`config.mk`:
```
export PLATFORM = asap7
export DESIGN_NAME = z80_bus_master
export DESIGN_NICKNAME = d
export VERILOG_FILES = /design/src/rtl/z80_bus_master.sv
export SDC_FILE = /design/constraint.sdc
export NUM_CORES = 1
export LEC_CHECK = 0
export BUFFER_PORTS_ARGS = -buffer_cell BUFx2_ASAP7_75t_R
export CORE_MARGIN = 3
export CORE_UTILIZATION = 50
export CORNER = BC
export DETAILED_ROUTE_END_ITERATION = 10
export GPL_ROUTABILITY_DRIVEN = 0
export PLACE_DENSITY = 0.77
export SYNTH_ARGS = -nofsm -noshare
export SYNTH_HDL_FRONTEND = slang
export SYNTH_SLANG_ARGS = --single-unit
```
`constraint.sdc`:
```
# times in ps, capacitances in fF
create_clock -name B_PHI -period 270 [get_ports B_PHI]
set_clock_uncertainty 10 [all_clocks]
set_input_delay 54 -clock B_PHI [delete_from_list [all_inputs] [get_ports B_PHI]]
set_output_delay 54 -clock B_PHI [all_outputs]
set_load 0.5 [all_outputs]
```
`src/rtl/z80_bus_master.sv`:
```
// Z80-style bus initiator: turns a REQ/ACK command into T-state-accurate memory,
// I/O and M1+refresh bus cycles, honouring WAIT_N and granting the bus on BUSRQ_N.
module z80_bus_master #(
  parameter int IO_AUTO_WAIT = 1,
  parameter int WAIT_TIMEOUT = 0
) (
  input  logic        B_PHI,
  input  logic        RST,
  input  logic        REQ,
  input  logic [2:0]  REQ_TYPE,
  input  logic [15:0] REQ_ADDR,
  input  logic [7:0]  REQ_WDATA,
  output logic        BUSY,
  output logic        ACK,
  output logic        ERR,
  output logic [7:0]  RDATA,
  output logic [15:0] BA,
  output logic [7:0]  BD_OUT,
  output logic        BD_OE,
  input  logic [7:0]  BD_IN,
  output logic        BMREQ_N,
  output logic        IORQ_N,
  output logic        BRD_N,
  output logic        N_BWR,
  output logic        BM1_N,
  output logic        BRFSH_N,
  output logic        BUS_OE,
  input  logic        WAIT_N,
  input  logic        BUSRQ_N,
  output logic        BUSAK_N
);
  typedef enum logic [3:0] {
    S_IDLE, S_T1, S_T2, S_TWA, S_TW, S_T3, S_T4, S_DONE, S_BREL
  } state_t;

  localparam logic [2:0]  TY_MEMRD = 3'd0;
  localparam logic [2:0]  TY_MEMWR = 3'd1;
  localparam logic [2:0]  TY_IORD  = 3'd2;
  localparam logic [2:0]  TY_IOWR  = 3'd3;
  localparam logic [2:0]  TY_FETCH = 3'd4;
  localparam logic [1:0]  TWA_LAST = 2'(IO_AUTO_WAIT);
  localparam logic [15:0] TW_LIMIT = 16'(WAIT_TIMEOUT);

  state_t      state_q, state_d;
  logic [2:0]  type_q, type_d;
  logic [15:0] addr_q, addr_d;
  logic [7:0]  wdata_q, wdata_d;
  logic [6:0]  r_q, r_d;
  logic [1:0]  twa_cnt_q, twa_cnt_d;
  logic [15:0] tw_cnt_q, tw_cnt_d;
  logic        tmo_q, tmo_d;
  logic [7:0]  rdata_q, rdata_d;
  logic [15:0] ba_q, ba_d;
  logic [7:0]  bd_out_q, bd_out_d;
  logic        bd_oe_q, bd_oe_d, busy_q, busy_d, ack_q, ack_d, err_q, err_d;
  logic        mreq_n_q, mreq_n_d, iorq_n_q, iorq_n_d, rd_n_q, rd_n_d;
  logic        wr_n_q, wr_n_d, m1_n_q, m1_n_d, rfsh_n_q, rfsh_n_d;
  logic        bus_oe_q, bus_oe_d, busak_n_q, busak_n_d;
  logic        sample_wait, go_t3;

  logic q_io, q_fetch, q_rd, d_mem, d_wr, d_fetch;
  assign q_io    = (type_q == TY_IORD) || (type_q == TY_IOWR);
  assign q_fetch = (type_q == TY_FETCH);
  assign q_rd    = (type_q == TY_MEMRD) || (type_q == TY_IORD);
  assign d_mem   = (type_d == TY_MEMRD) || (type_d == TY_MEMWR);
  assign d_wr    = (type_d == TY_MEMWR) || (type_d == TY_IOWR);
  assign d_fetch = (type_d == TY_FETCH);

  // Sequencing: next state, captured command, wait/timeout counters, read data.
  always_comb begin
    // NOTE: every variable gets a default before the case so no path infers a latch.
    state_d     = state_q;
    type_d      = type_q;
    addr_d      = addr_q;
    wdata_d     = wdata_q;
    r_d         = r_q;
    twa_cnt_d   = twa_cnt_q;
    tw_cnt_d    = tw_cnt_q;
    tmo_d       = tmo_q;
    rdata_d     = rdata_q;
    sample_wait = 1'b0;
    go_t3       = 1'b0;
    case (state_q)
      S_IDLE, S_DONE: begin
        if (!BUSRQ_N) begin
          state_d = S_BREL;
        end else if (REQ) begin
          type_d  = REQ_TYPE;
          addr_d  = REQ_ADDR;
          wdata_d = REQ_WDATA;
          tmo_d   = 1'b0;
          state_d = (REQ_TYPE > TY_FETCH) ? S_DONE : S_T1;
        end else begin
          state_d = S_IDLE;
        end
      end
      S_T1: state_d = S_T2;
      S_T2: begin
        if (q_io && (IO_AUTO_WAIT > 0)) begin
          state_d   = S_TWA;
          twa_cnt_d = 2'd1;
        end else begin
          sample_wait = 1'b1;
        end
      end
      S_TWA: begin
        if (twa_cnt_q == TWA_LAST) sample_wait = 1'b1;
        else                       twa_cnt_d = twa_cnt_q + 2'd1;
      end
      S_TW: begin
        if (!WAIT_N && ((TW_LIMIT == 16'd0) || (tw_cnt_q != TW_LIMIT))) begin
          tw_cnt_d = tw_cnt_q + 16'd1;
        end else begin
          if (!WAIT_N) tmo_d = 1'b1;
          go_t3 = 1'b1;
        end
      end
      S_T3: begin
        if (q_rd) rdata_d = BD_IN;
        state_d = q_fetch ? S_T4 : S_DONE;
      end
      S_T4: begin
        r_d     = r_q + 7'd1;
        state_d = S_DONE;
      end
      S_BREL:  state_d = BUSRQ_N ? S_IDLE : S_BREL;
      default: state_d = S_IDLE;
    endcase
    if (sample_wait) begin
      if (!WAIT_N) begin
        state_d  = S_TW;
        tw_cnt_d = 16'd1;
      end else begin
        go_t3 = 1'b1;
      end
    end
    // The opcode is latched as the fetch leaves its read phase, before refresh.
    if (go_t3) begin
      state_d = S_T3;
      if (q_fetch) rdata_d = BD_IN;
    end
  end

  // Bus outputs are a function of the state being entered, so they register cleanly.
  always_comb begin
    ba_d      = ba_q;
    bd_out_d  = bd_out_q;
    bd_oe_d   = 1'b0;
    mreq_n_d  = 1'b1;
    iorq_n_d  = 1'b1;
    rd_n_d    = 1'b1;
    wr_n_d    = 1'b1;
    m1_n_d    = 1'b1;
    rfsh_n_d  = 1'b1;
    bus_oe_d  = 1'b1;
    busak_n_d = 1'b1;
    busy_d    = 1'b0;
    ack_d     = 1'b0;
    err_d     = 1'b0;
    case (state_d)
      S_T1: begin
        busy_d = 1'b1;
        ba_d   = addr_d;
        m1_n_d = !d_fetch;
        if (d_wr) begin
          bd_out_d = wdata_d;
          bd_oe_d  = 1'b1;
        end
      end
      S_T2, S_TWA, S_TW, S_T3: begin
        busy_d = 1'b1;
        if (!d_fetch) begin
          mreq_n_d = !d_mem;
          iorq_n_d = d_mem;
          rd_n_d   = d_wr;
          wr_n_d   = !d_wr;
          bd_oe_d  = d_wr;
        end else if (state_d == S_T3) begin
          rfsh_n_d = 1'b0;
          mreq_n_d = 1'b0;
          ba_d     = {9'b0, r_q};
        end else begin
          m1_n_d   = 1'b0;
          mreq_n_d = 1'b0;
          rd_n_d   = 1'b0;
        end
      end
      S_T4: begin
        busy_d   = 1'b1;
        rfsh_n_d = 1'b0;
        mreq_n_d = 1'b0;
        ba_d     = {9'b0, r_q};
      end
      S_DONE: begin
        busy_d = 1'b1;
        ack_d  = 1'b1;
        err_d  = tmo_d || (type_d > TY_FETCH);
      end
      S_BREL: begin
        bus_oe_d  = 1'b0;
        busak_n_d = 1'b0;
      end
      default: ;
    endcase
  end

  // NOTE: sequential state uses <= so every flop samples pre-edge values in any statement order.
  always_ff @(posedge B_PHI or posedge RST) begin
    if (RST) begin
      state_q   <= S_IDLE;
      type_q    <= 3'd0;
      addr_q    <= 16'd0;
      wdata_q   <= 8'd0;
      r_q       <= 7'd0;
      twa_cnt_q <= 2'd0;
      tw_cnt_q  <= 16'd0;
      tmo_q     <= 1'b0;
      rdata_q   <= 8'd0;
      ba_q      <= 16'd0;
      bd_out_q  <= 8'd0;
      bd_oe_q   <= 1'b0;
      mreq_n_q  <= 1'b1;
      iorq_n_q  <= 1'b1;
      rd_n_q    <= 1'b1;
      wr_n_q    <= 1'b1;
      m1_n_q    <= 1'b1;
      rfsh_n_q  <= 1'b1;
      bus_oe_q  <= 1'b1;
      busak_n_q <= 1'b1;
      busy_q    <= 1'b0;
      ack_q     <= 1'b0;
      err_q     <= 1'b0;
    end else begin
      state_q   <= state_d;
      type_q    <= type_d;
      addr_q    <= addr_d;
      wdata_q   <= wdata_d;
      r_q       <= r_d;
      twa_cnt_q <= twa_cnt_d;
      tw_cnt_q  <= tw_cnt_d;
      tmo_q     <= tmo_d;
      rdata_q   <= rdata_d;
      ba_q      <= ba_d;
      bd_out_q  <= bd_out_d;
      bd_oe_q   <= bd_oe_d;
      mreq_n_q  <= mreq_n_d;
      iorq_n_q  <= iorq_n_d;
      rd_n_q    <= rd_n_d;
      wr_n_q    <= wr_n_d;
      m1_n_q    <= m1_n_d;
      rfsh_n_q  <= rfsh_n_d;
      bus_oe_q  <= bus_oe_d;
      busak_n_q <= busak_n_d;
      busy_q    <= busy_d;
      ack_q     <= ack_d;
      err_q     <= err_d;
    end
  end

  assign BUSY    = busy_q;
  assign ACK     = ack_q;
  assign ERR     = err_q;
  assign RDATA   = rdata_q;
  assign BA      = ba_q;
  assign BD_OUT  = bd_out_q;
  assign BD_OE   = bd_oe_q;
  assign BMREQ_N = mreq_n_q;
  assign IORQ_N  = iorq_n_q;
  assign BRD_N   = rd_n_q;
  assign N_BWR   = wr_n_q;
  assign BM1_N   = m1_n_q;
  assign BRFSH_N = rfsh_n_q;
  assign BUS_OE  = bus_oe_q;
  assign BUSAK_N = busak_n_q;
endmodule

```
After elaboration in Yosys (flattened, before gate mapping)
Cells that the tools add are included.
{"block": "op_classes", "add_sub_neg": 2, "order_cmp": 2, "eq_ne": 27, "mux": 60, "n_reduce_logical": 20}
{"operator": "$mux W16", "count": 5}
{"operator": "$mux W8", "count": 7}
{"operator": "$pmux W16 S3", "count": 1}
{"operator": "$eq A4 B3 Y1 const B", "count": 8}
{"operator": "$pmux W4 S7", "count": 1}
{"operator": "$mux W1", "count": 27}
{"operator": "$mux W4", "count": 6}
{"operator": "$eq A4 B2 Y1 const B", "count": 4}
{"operator": "$mux W3", "count": 5}
{"operator": "$pmux W1 S2", "count": 5}
{"operator": "$eq A3 B2 Y1 const B", "count": 3}
{"operator": "$eq A4 B1 Y1 const B", "count": 2}
{"operator": "$eq A4 B4 Y1 const B", "count": 2}
{"operator": "$ne A2 B2 Y1 const B", "count": 4}
{"operator": "$add A7 B1 Y7 const B", "count": 1}
{"operator": "$reduce_or A7 Y1", "count": 1}
{"operator": "$eq A3 B3 Y1 const B", "count": 2}
{"operator": "$gt A3 B3 Y1 const B", "count": 2}
{"operator": "$logic_not A3 Y1", "count": 2}
{"operator": "$reduce_and A3 Y1", "count": 2}
{"operator": "$logic_or A1 B1 Y1", "count": 5}
{"operator": "$logic_not A4 Y1", "count": 1}
{"operator": "$mux W2", "count": 2}
{"operator": "$pmux W2 S2", "count": 1}
{"operator": "9 further kinds", "count": 12}
{"block": "totals", "reg_bits": 84, "input_bits": 40, "out_inout_bits": 44, "word_cells": 132}

Depth between registers and ports, before layout
Gate-level depths: netlist (run 1).
{"block": "depth", "ltp_word": 12, "ltp_mapped": 10, "ltp_nobuf": 6}

Worst setup path before layout (run 1)
Ideal clock, no wire load.
{"block": "synth_timing", "path_type": "reg2reg", "startpoint": "reg state_q[0]", "endpoint": "reg ba_q[10] (netlist: BA[10])", "setup_ps": 15.4, "arrival_ps": 227.4, "required_time_ps": 244.6, "slack_ps": 17.2, "stages_incl_launch_ff": 10, "n_path_buf": 3, "synth_period_minus_slack_ps": 252.8, "path_cell_list": "DFFASRHQNx1 -> BUFx6f -> NAND2x1 -> OA211x2 -> OA222x2 -> OA21x2 -> BUFx12f -> NOR3x2 -> BUFx12f -> OAI22x1"}
{"block": "synth_via", "elab_chain_len": 10, "elab_cells_between_ends": 35, "cone_classes": "eq/ne: 17; mux: 12; reduce/logical: 6"}
{"element": "start, declared", "line_no": "44", "source": "state_t state_q, state_d;"}
{"element": "start signal, assigned", "line_no": "234", "source": "state_q <= state_d;"}
{"element": "$eq A4 B3 Y1 (tied with other cells)", "line_no": "83", "source": "case (state_q)"}
{"element": "$reduce_or A2 Y1, on equally long branches"}
{"element": "$pmux W4 S7", "line_no": "83"}
{"element": "$mux W4", "line_no": "130", "source": "if (!WAIT_N) begin"}
{"element": "$mux W4", "line_no": "129", "source": "if (sample_wait) begin"}
{"element": "$mux W4", "line_no": "138", "source": "if (go_t3) begin"}
{"element": "$eq A4 B3 Y1 (tied with other cells)", "line_no": "160, 178"}
{"element": "$reduce_or A4 Y1", "line_no": "160", "source": "case (state_d)"}
{"element": "$ne A2 B2 Y1 (no line) or $reduce_bool A3 Y1 (tied branches)"}
{"element": "$reduce_and A3 Y1 (no line)"}
{"element": "end signal, assigned", "line_no": "219", "source": "ba_q <= 16'd0;"}
{"element": "end signal, assigned", "line_no": "243", "source": "ba_q <= ba_d;"}
{"element": "end, declared", "line_no": "53", "source": "logic [15:0] ba_q, ba_d;"}
Several ways; a longest one is shown, not always the timed one.
A chain may end at the register's enable or synchronous reset.

Worst setup path after layout (run 1)
{"block": "layout_timing", "startpoint": "reg state_q[2]", "endpoint": "reg ba_q[12] (netlist: BA[12])"}
The elaborated chain is that of the path after synthesis.

==> run_results.csv, run 1 <==
group,metric,value,unit
worst_hold_path,holdPathEnd,"RDATA[7]$_DFF_PP0_",
sta,fin_crit_sh,0.974,
power,power.total,2410,uW
job,maxCapViolCount,0,
layout,diodes,0,
cts,clkTransAtPathRegs,29,ps
layout,final_cell_mix,"94 x BUFx2, 76 x DFFASRHQNx1, 76 x TIEHIx1",
critical_path,worstPathRequired,294,ps
detailed_routing,first_pass_iters,4,
power,p_leak,0.0309,uW
global_routing,grt_pass1_vias,3723,
detailed_routing,highest_layer,"M5",
power,intPower,1410,uW
die,ioPinCount,84,
layout,areaGrowthSynthToFinish,21.4,%
power,switchingPower,993,uW
die,initial_core_util,0.522,
cts,clockBufferDepth,2,
critical_path,rr_endpoint,"BA[12]$_DFFE_PP0P_",
detailed_routing,m2Wirelength,397,um
sta,relSlewSlack,0.717,
worst_hold_path,worstHoldStart,"BD_IN[7]",
logic_synthesis,ys_warn_count,1,
die,rows,38,
logic_synthesis,syn_area,56.7,um2
cts,clkSinkCount,76,
power,power_density,35000,mW/mm2
layout,nFillCells,546,
place,dpl_worst_slack,7.06,ps
detailed_routing,postRouteAntennaNets,0,
critical_path,crit_type,"reg -> reg",
global_routing,grt_max_degree,31,
critical_path,critical_path_peak_fanout,17,
logic_synthesis,synth-seq-area-share,0.508,
layout,final_common_cell,"BUFx2",
cts,clock_latency,48,ps
critical_path,r2r_start,"state_q[2]$_DFF_PP0_",
logic_synthesis,synth_cells,369,
detailed_routing,first_iter_violations,97,
sta,final.setup.tns,0,ps
sta,rsz0062_at_grt,"no",
global_routing,grtUsageTotal,0.0523,
cts,htree_levels,3,
die,die_x,16.6,um
place,place_hpwl,963,um
detailed_routing,wirelength,1200,um
logic_synthesis,ys_types,36,
sta,period_minus_slack,263,ps
logic_synthesis,yosysTopAreaCellShare,0.508,
cts,ctsResizeCount,0,
die,core,109,um2
sta,finalWorstSetupSlack,6.98,ps
detailed_routing,drc,0,
detailed_routing,wl_per_cell,1.96,um
logic_synthesis,syn_avg_cell_area,0.154,um2
sta,max_freq,3800,MHz
sta,hold_viol_final,0,
layout,drive_gt1_frac,0.327,
layout,final_nets,570,
global_routing,grt.overflow.total,0,
status,status,"finished clean",
global_routing,grt_first_pass_wirelength,1860,um
power,p_sw_frac,0.413,
power,seqPwrFrac,0.336,
critical_path,rr_worst_depth,6,
logic_synthesis,async_reset_ff_frac,1.00,
detailed_routing,via_per_inst,6.23,
layout,seqCellArea,28.8,um2
critical_path,cp.arrival,287,ps
logic_synthesis,ys.flop_type,"DFFASRHQNx1",
cts,root_buffer,"BUFx2",
die,die_area,277,um2
critical_path,startpoint_type,"register",
sta,drv_slew,0,
logic_synthesis,synth.area.top_cells,"DFFASRHQNx1 51%, INVx1 5.3%, NAND2x1 5.1%",
detailed_routing,m3_length,542,um
die,die_h,16.6,um
cts,cts_buffers,9,
worst_hold_path,worstHoldPathType,"in -> reg",
sta,setup_viol,0,
power,p_clk_frac,0.110,
detailed_routing,wl_m4,178,um
logic_synthesis,synth_area_leader_cell,"DFFASRHQNx1",
place,portBuffers,83,
critical_path,ff2ff_setup_slack,7,ps
power,ir_drop,14.8,mV
detailed_routing,num_vias,3805,
critical_path,crit_path_end_kind,"register",
cts,cts_tree,"done",
sta,worst_pin_slew,90.6,ps
logic_synthesis,ys_ff_latch,76,
layout,multiInputGateArea,22.1,um2
worst_hold_path,min_path_cells,2,
power,p_comb_frac,0.554,
## power by group through the flow
stage          Sequential (uW)  Clock (uW)  Combinational, uW
2_1_floorplan              800           0               1190
3_3_place_gp               832           0               1290
3_5_place_dp               836           0               1300
4_1_cts                    822         266               1310
5_1_grt                    818         279               1410
6_report                   808         264               1330
## cells in the mapped netlist (2+ instances only)
cell type and n:
AND3x1 4, BUFx6f 5, OR4x1 13, OA211x2 2
BUFx12f 2, AND3x2 2, AND4x1 9, OR3x1 4
OAI21x1 13, INVx1 69, AO21x1 22, NOR3x1 2
BUFx2 15, XOR2x2 6, BUFx3 2, AOI21x1 4
AOI221x1 8, DFFASRHQNx1 76, OA31x2 7, AND5x1 2
OAI22x1 10, NOR2x1 13, AND2x2 5, AO221x1 2
NAND2x1 33, OA21x2 17, OR2x2 13
## worst max-delay path, cell delays in order (launching register included)
cell	delay [ps]
DFFASRHQNx1	63
INVx1	21
NAND2x1	29
OA222x2	42
OA21x2	25
NOR3x2	35
OAI22x1	16
## through the flow
| stage | util | cell area, um2 | hold WS, ps | std cells |
|---|---|---|---|---|
| 3_3_place_gp | 0.615 | 66.7 | 28.6 | 591 |
| 4_1_cts | 0.630 | 68.4 | 3.35 | 608 |
| 5_1_grt | 0.634 | 68.8 | 0.597 | 611 |
| 2_1_floorplan | - | 60.0 | 27.0 | 444 |
| 6_report | 0.634 | 68.8 | 4.91 | 611 |
| 3_5_place_dp | 0.615 | 66.7 | 30.5 | 591 |
## kinds of logic (layout without fill, tap and decap cells)
| logic type | count (synthesis) | after routing | synth area share |
|---|---|---|---|
| compound gates | 87 | 87 | 0.196 |
| other cells | 1 | 76 | 0.000772 |
| flops | 76 | 76 | 0.508 |
| buf+inv | 95 | 186 | 0.101 |
| xor+xnor | 6 | 6 | 0.0170 |
| simple gates | 104 | 104 | 0.177 |
## what timing repair did
action	in CTS	in global routing
setup buffers	0	3
hold endpoints to repair	1	0
setup endpoints to repair	0	16
hold buffers	1	0
## final cells by class
type,count,share of cell area
Tie cell,76,0.0483
Timing Repair Buffer,100,0.112
Clock buffer,12,0.0174
Inverter,70,0.0449
Multi-Input combinational cell,197,0.321
Clock inverter,4,0.00509
Tap cell,76,0.0322
Sequential cell,76,0.419
## flip-flops by register name, summed over array words and instances, names as in the netlist, 2 cells and up
name and count:
BA 16, addr_q 16, BD_OUT 8, RDATA 8, r_q 7, state_q 4
type_q 3, twa_cnt_q 2
## worst max path at each step
stage                                     to  slack, ps                 start
after floorplan           BA[10]$_DFFE_PP0P_         17  state_q[0]$_DFF_PP0_
after global placement     BA[5]$_DFFE_PP0P_         12  state_q[1]$_DFF_PP0_
after detailed placement   BA[3]$_DFFE_PP0P_          7  state_q[0]$_DFF_PP0_
after CTS                  BA[3]$_DFFE_PP0P_          1  state_q[0]$_DFF_PP0_
after global routing      BA[11]$_DFFE_PP0P_        0.6  state_q[2]$_DFF_PP0_
final                     BA[12]$_DFFE_PP0P_          7  state_q[2]$_DFF_PP0_
## layer usage
layer / GRT usage / up-vias
M7: 0 / -
M3: 0.0951 / 243
M1: - / 1456
M4: 0.0317 / 69
M2: 0.103 / 2037
M6: 0 / 0
M5: 0.0284 / 0
(Power assumes the default switching activity.)
==> inputs of run 2 (changes only) <==
==> constraint.sdc (replaced) <==
# times in ps, capacitances in fF
create_clock -name B_PHI -period 213 [get_ports B_PHI]
set_clock_uncertainty 10 [all_clocks]
set_input_delay 42.6 -clock B_PHI [delete_from_list [all_inputs] [get_ports B_PHI]]
set_output_delay 42.6 -clock B_PHI [all_outputs]
set_load 0.5 [all_outputs]
==> run 2 against run 1 <==
Net effect:
- the flow now finishes with violations (setup timing)
- final area up 13%
- first-iteration DRC count down 3.1%
- clock power up 40%
- wire length up 8.3%
- via count up 11%
- clock-buffer cell count up 2
- register-to-register slack worse by 28 ps
- non-clock buffer count up 80
- critical endpoint is now BA[14]$_DFFE_PP0P_
==> run_results.csv, run 2 (synthesized netlist as in run 1, its figures left out) <==
group,metric,value,unit
global_routing,grt_first_pass_wirelength,2040,um
sta,rsz0062_at_grt,"yes",
sta,drv_slew,0,
cts,cts_tree,"done",
detailed_routing,postRouteAntennaNets,0,
critical_path,cp.arrival,257,ps
place,portBuffers,83,
layout,utilization,0.718,
detailed_routing,num_vias,4242,
cts,cts_buffers,9,
critical_path,crit_path_end_kind,"register",
power,p_leak,0.0397,uW
status,status,"complete, but fails checks",
sta,fin_crit_sh,1.10,
layout,areaGrowthSynthToFinish,37.6,%
global_routing,gr-usage-m4,0.0393,
global_routing,grtUsagem3,0.107,
cts,root_buffer,"BUFx2",
critical_path,rr_endpoint,"BA[14]$_DFFE_PP0P_",
status,failed_checks,"setup timing",
die,die_x,16.6,um
global_routing,use_m2,0.108,
sta,finalWorstSetupSlack,-20.9,ps
place,dpl_worst_slack,-23.3,ps
power,power_density,46000,mW/mm2
critical_path,rr_worst_depth,9,
detailed_routing,first_pass_iters,4,
global_routing,grt_max_degree,27,
critical_path,r2r_start,"state_q[1]$_DFF_PP0_",
global_routing,grt_pass1_vias,4107,
die,initial_core_util,0.522,
detailed_routing,wirelength,1290,um
sta,setup_viol,37,
layout,drive_gt1_frac,0.446,
detailed_routing,wl_m4,193,um
global_routing,busiest_layer,"M2",
sta,hold_ws,3.60,ps
critical_path,worstPathRequired,236,ps
layout,diodes,0,
die,die_h,16.6,um
critical_path,crit_type,"reg -> reg",
detailed_routing,m2Wirelength,429,um
power,power.total,3580,uW
detailed_routing,m3_length,605,um
layout,final_common_cell,"BUFx2",
critical_path,startpoint_type,"register",
detailed_routing,first_iter_violations,94,
cts,clkTransAtPathRegs,27,ps
sta,worst_pin_slew,63.7,ps
die,ioPinCount,84,
cts,htree_levels,3,
global_routing,grt.overflow.total,0,
critical_path,ff2ff_setup_slack,-21,ps
cts,clockBufferDepth,2,
power,ir_drop,18.2,mV
cts,clock_latency,47,ps
die,core,109,um2
die,rows,38,
sta,max_freq,4270,MHz
sta,relSlewSlack,0.801,
detailed_routing,wl_per_cell,1.87,um
layout,final_nets,650,
sta,period_minus_slack,234,ps
job,maxCapViolCount,0,
layout,final_cell_mix,"119 x BUFx2, 76 x DFFASRHQNx1, 76 x TIEHIx1",
die,die_area,277,um2
global_routing,grtUsageTotal,0.0560,
worst_hold_path,worstHoldPathType,"in -> async",
place,place_hpwl,1020,um
sta,hold_viol_final,0,
cts,clkSinkCount,76,
detailed_routing,via_per_inst,6.14,
detailed_routing,drc,0,
critical_path,critical_path_peak_fanout,8,
==> run 2: repair_timing <==
item	in CTS	in global routing
hold buffers	26	0
gates resized for setup	14	18
endpoints found under the setup margin	24	43
pin swaps	31	12
hold endpoints to repair	45	0
setup buffers	9	3
gates cloned	2	1
==> run 2: final cells by class <==
class	count	area (um2)
tie cells	76	3.32
flip-flops and latches	76	28.8
clock buffers	14	1.65
well taps	76	2.22
clock inverters	2	0.146
repair buffers	180	15.4
multi-input cells	197	23.4
inverters	70	3.12
fillers	549	30.6
==> run 2: layer usage <==
metal  vias up  part of all wire
M7           -                 0
M6           0                 0
M5           2             0.050
M4          55              0.15
M3         264              0.47
M2        2305              0.33
M1        1616                 -
==> run 2: report_power, final <==
part | internal, uW | switching (uW) | total (uW) | leakage (uW)
Sequential | 882 | 144 | 1030 | 0.00880
Combinational | 1130 | 1050 | 2190 | 0.0295
Clock | 188 | 182 | 370 | 0.00140
==> run 2: worst max-delay path by stage <==
stage                               from                 end  cells after the start  slack [ps]
floorplan           state_q[0]$_DFF_PP0_  BA[10]$_DFFE_PP0P_                      9         -32
global placement    state_q[0]$_DFF_PP0_   BA[3]$_DFFE_PP0P_                      7         -20
detailed placement  state_q[0]$_DFF_PP0_   BA[1]$_DFFE_PP0P_                      7         -23
CTS                 state_q[3]$_DFF_PP0_   BA[1]$_DFFE_PP0P_                      7         -20
global route        state_q[1]$_DFF_PP0_   BA[3]$_DFFE_PP0P_                      8         -26
finish              state_q[1]$_DFF_PP0_  BA[14]$_DFFE_PP0P_                      9         -21
==> run 2: per-stage QoR <==
| step | instances | setup TNS (ps) | cell area, um2 |
|---|---|---|---|
| floorplan | 444 | -622 | 60.4 |
| global placement | 636 | -316 | 71.8 |
| detailed placement | 636 | -381 | 71.8 |
| CTS | 689 | -334 | 77.0 |
| global route | 691 | -587 | 78.0 |
| finish | 691 | -396 | 78.0 |
==> run 2: worst max-delay path, stage by stage (launching register included) <==
cell	delay [ps]
DFFASRHQNx1	45
BUFx6f	20
OR2x6	22
BUFx3	14
NAND2x1	8
OA222x2	27
OA21x2	24
NOR3x2	14
BUFx6f	19
OAI22x1	11
==> inputs of run 3 (changes only) <==
--- a/config.mk
+++ b/config.mk
@@ -6,12 +6,14 @@
 export NUM_CORES = 1
 export LEC_CHECK = 0
 export BUFFER_PORTS_ARGS = -buffer_cell BUFx2_ASAP7_75t_R
+export CORE_ASPECT_RATIO = 1.1
 export CORE_MARGIN = 3
 export CORE_UTILIZATION = 50
 export CORNER = BC
 export DETAILED_ROUTE_END_ITERATION = 10
 export GPL_ROUTABILITY_DRIVEN = 0
 export PLACE_DENSITY = 0.77
+export RECOVER_POWER = 100
 export SYNTH_ARGS = -nofsm -noshare
 export SYNTH_HDL_FRONTEND = slang
 export SYNTH_SLANG_ARGS = --single-unit
==> run 3 against run 2 <==
Net effect:
- the flow still finishes with violations (setup timing)
- clock-buffer cell count down 3
- maximum frequency up 0.22%
- clock power down 6.2%
- final area down 0.67%
- total power up 0.23%
- critical path type unchanged
==> run_results.csv, run 3 (synthesized netlist as in run 1, its figures left out) <==
group,metric,value,unit
detailed_routing,first_iter_violations,80,
die,ioPinCount,84,
cts,cts_tree,"done",
critical_path,worstPathRequired,236,ps
layout,seqCellArea,28.8,um2
critical_path,cp_cell_sequence,"BUFx6f -> AND3x4 -> OA21x2 -> AO21x1 -> AO221x2 -> BUFx6f -> AO21x1 -> OAI22x1",
critical_path,crit_slowest_cell,"DFFASRHQNx1",
critical_path,critical_path_peak_fanout,8,
sta,setup_viol,36,
sta,max_freq,4280,MHz
status,status,"complete, but fails checks",
critical_path,rr_endpoint,"BA[11]$_DFFE_PP0P_",
global_routing,grt_first_pass_wirelength,2070,um
global_routing,grtUsageTotal,0.0572,
critical_path,slowest_delay,47,ps
global_routing,grt.overflow.total,0,
place,dpl_worst_slack,-20.2,ps
sta,fin_crit_sh,1.10,
worst_hold_path,min_path_cells,3,
layout,nFillCells,556,
die,die_h,17.2,um
detailed_routing,num_vias,4128,
sta,finalWorstSetupSlack,-20.4,ps
die,core,109,um2
cts,clkSinkCount,76,
cts,root_buffer,"BUFx4",
layout,final_common_cell,"BUFx2",
critical_path,critPathLaunch,"state_q[0]$_DFF_PP0_",
power,switchingPower,1400,uW
power,seqPwrFrac,0.283,
place,portBuffers,83,
critical_path,crit_path_end_kind,"register",
power,p_clk_frac,0.097,
status,failed_checks,"setup timing",
sta,rsz0062_at_grt,"yes",
detailed_routing,drc,0,
layout,drive_gt1_frac,0.428,
power,ir_drop,15.2,mV
layout,utilization,0.710,
worst_hold_path,worstHoldPathType,"in -> reg",
layout,fin_cells,697,
layout,multiInputGateArea,22.7,um2
sta,drv_slew,0,
die,rows,40,
critical_path,crit_type,"reg -> reg",
sta,relSlewSlack,0.709,
sta,worst_pin_slew,93.1,ps
sta,period_minus_slack,233,ps
cts,clock_latency,46,ps
detailed_routing,wl_per_cell,1.88,um
critical_path,worstSetupPathDepth,8,
critical_path,r2r_start,"state_q[0]$_DFF_PP0_",
power,p_sw_frac,0.388,
power,power_density,46400,mW/mm2
detailed_routing,wirelength,1310,um
detailed_routing,postRouteAntennaNets,0,
critical_path,rr_worst_depth,8,
power,intPower,2200,uW
cts,clkTransAtPathRegs,19,ps
detailed_routing,first_pass_iters,4,
die,die_area,277,um2
sta,hold_viol_final,0,
critical_path,ff2ff_setup_slack,-20,ps
worst_hold_path,worstHoldStart,"BUSRQ_N",
critical_path,startpoint_type,"register",
global_routing,grt_max_degree,28,
critical_path,worstSetupEndpoint,"BA[11]$_DFFE_PP0P_",
layout,diodes,0,
cts,clockBufferDepth,2,
critical_path,crit_family,"compound AO/OA/AOI/OAI gates",
cts,htree_levels,3,
job,maxCapViolCount,0,
layout,final_nets,652,
detailed_routing,via_per_inst,5.92,
place,place_hpwl,1030,um
power,p_leak,0.0386,uW
critical_path,cp.arrival,256,ps
global_routing,grt_pass1_vias,4096,
power,p_comb_frac,0.620,
place,dp.cells,639,
die,die_x,16.2,um
power,power.total,3590,uW
die,initial_core_util,0.520,
layout,areaGrowthSynthToFinish,36.7,%
layout,final_cell_mix,"117 x BUFx2, 76 x DFFASRHQNx1, 76 x TIEHIx1",
critical_path,worst-path-buf-inv,2,
cts,cts_buffers,9,
## run 3: cell types whose count changed in the layout (fill, tap and decap cells not counted), sizes merged
cell  change
INV       +3
BUF       -1
## run 3: worst min-delay path: stages
cell     delay, ps
BUFx2           11
BUFx3           11
AOI21x1          6
## run 3: area by class of cell
cell class,count,share of cell area
Sequential cell,76,0.372
Multi-Input combinational cell,197,0.294
Timing Repair Buffer,182,0.199
Tie cell,76,0.0429
Inverter,70,0.0408
Tap cell,80,0.0301
Clock buffer,11,0.0158
Clock inverter,5,0.00546
## run 3: repair_timing
item / in CTS / in global routing
setup buffers: 11 / 4
resized for setup: 17 / 12
hold endpoints to repair: 36 / 2
setup endpoints to repair: 35 / 41
pin swaps: 18 / 13
hold buffers: 23 / 2
gates cloned: 4 / 0
## run 3: routing by layer
metal	vias to the layer above	wire (um)	track usage
M7	-	0	0
M6	0	0	0
M5	0	70	0.0247
M4	60	181	0.0343
M3	258	656	0.117
M2	2190	401	0.104
M1	1620	-	-
## run 3: per-stage QoR
stage          hold WS (ps)  setup TNS (ps)  instance area, um2
6_report               2.25            -390                77.5
5_1_grt              0.0669            -597                77.5
4_1_cts              0.0978            -332                77.2
3_5_place_dp           30.3            -471                71.9
3_3_place_gp           28.6            -386                71.9
2_1_floorplan          27.0            -622                60.4
## run 3: worst min path at each step
stage                           end
2_1_floorplan       tmo_q$_DFF_PP0_
3_3_place_gp        tmo_q$_DFF_PP0_
3_5_place_dp        tmo_q$_DFF_PP0_
4_1_cts        addr_q[12]$_DFF_PP0_
5_1_grt        state_q[3]$_DFF_PP0_
6_report       state_q[3]$_DFF_PP0_
## run 3: power groups by stage
stage | clock, uW | sequential, uW | combinational (uW)
floorplan | 0 | 1010 | 1540
finish | 347 | 1020 | 2230
CTS | 350 | 1020 | 2220
detailed placement | 0 | 1040 | 2040
global placement | 0 | 1030 | 2000
global route | 365 | 1030 | 2340
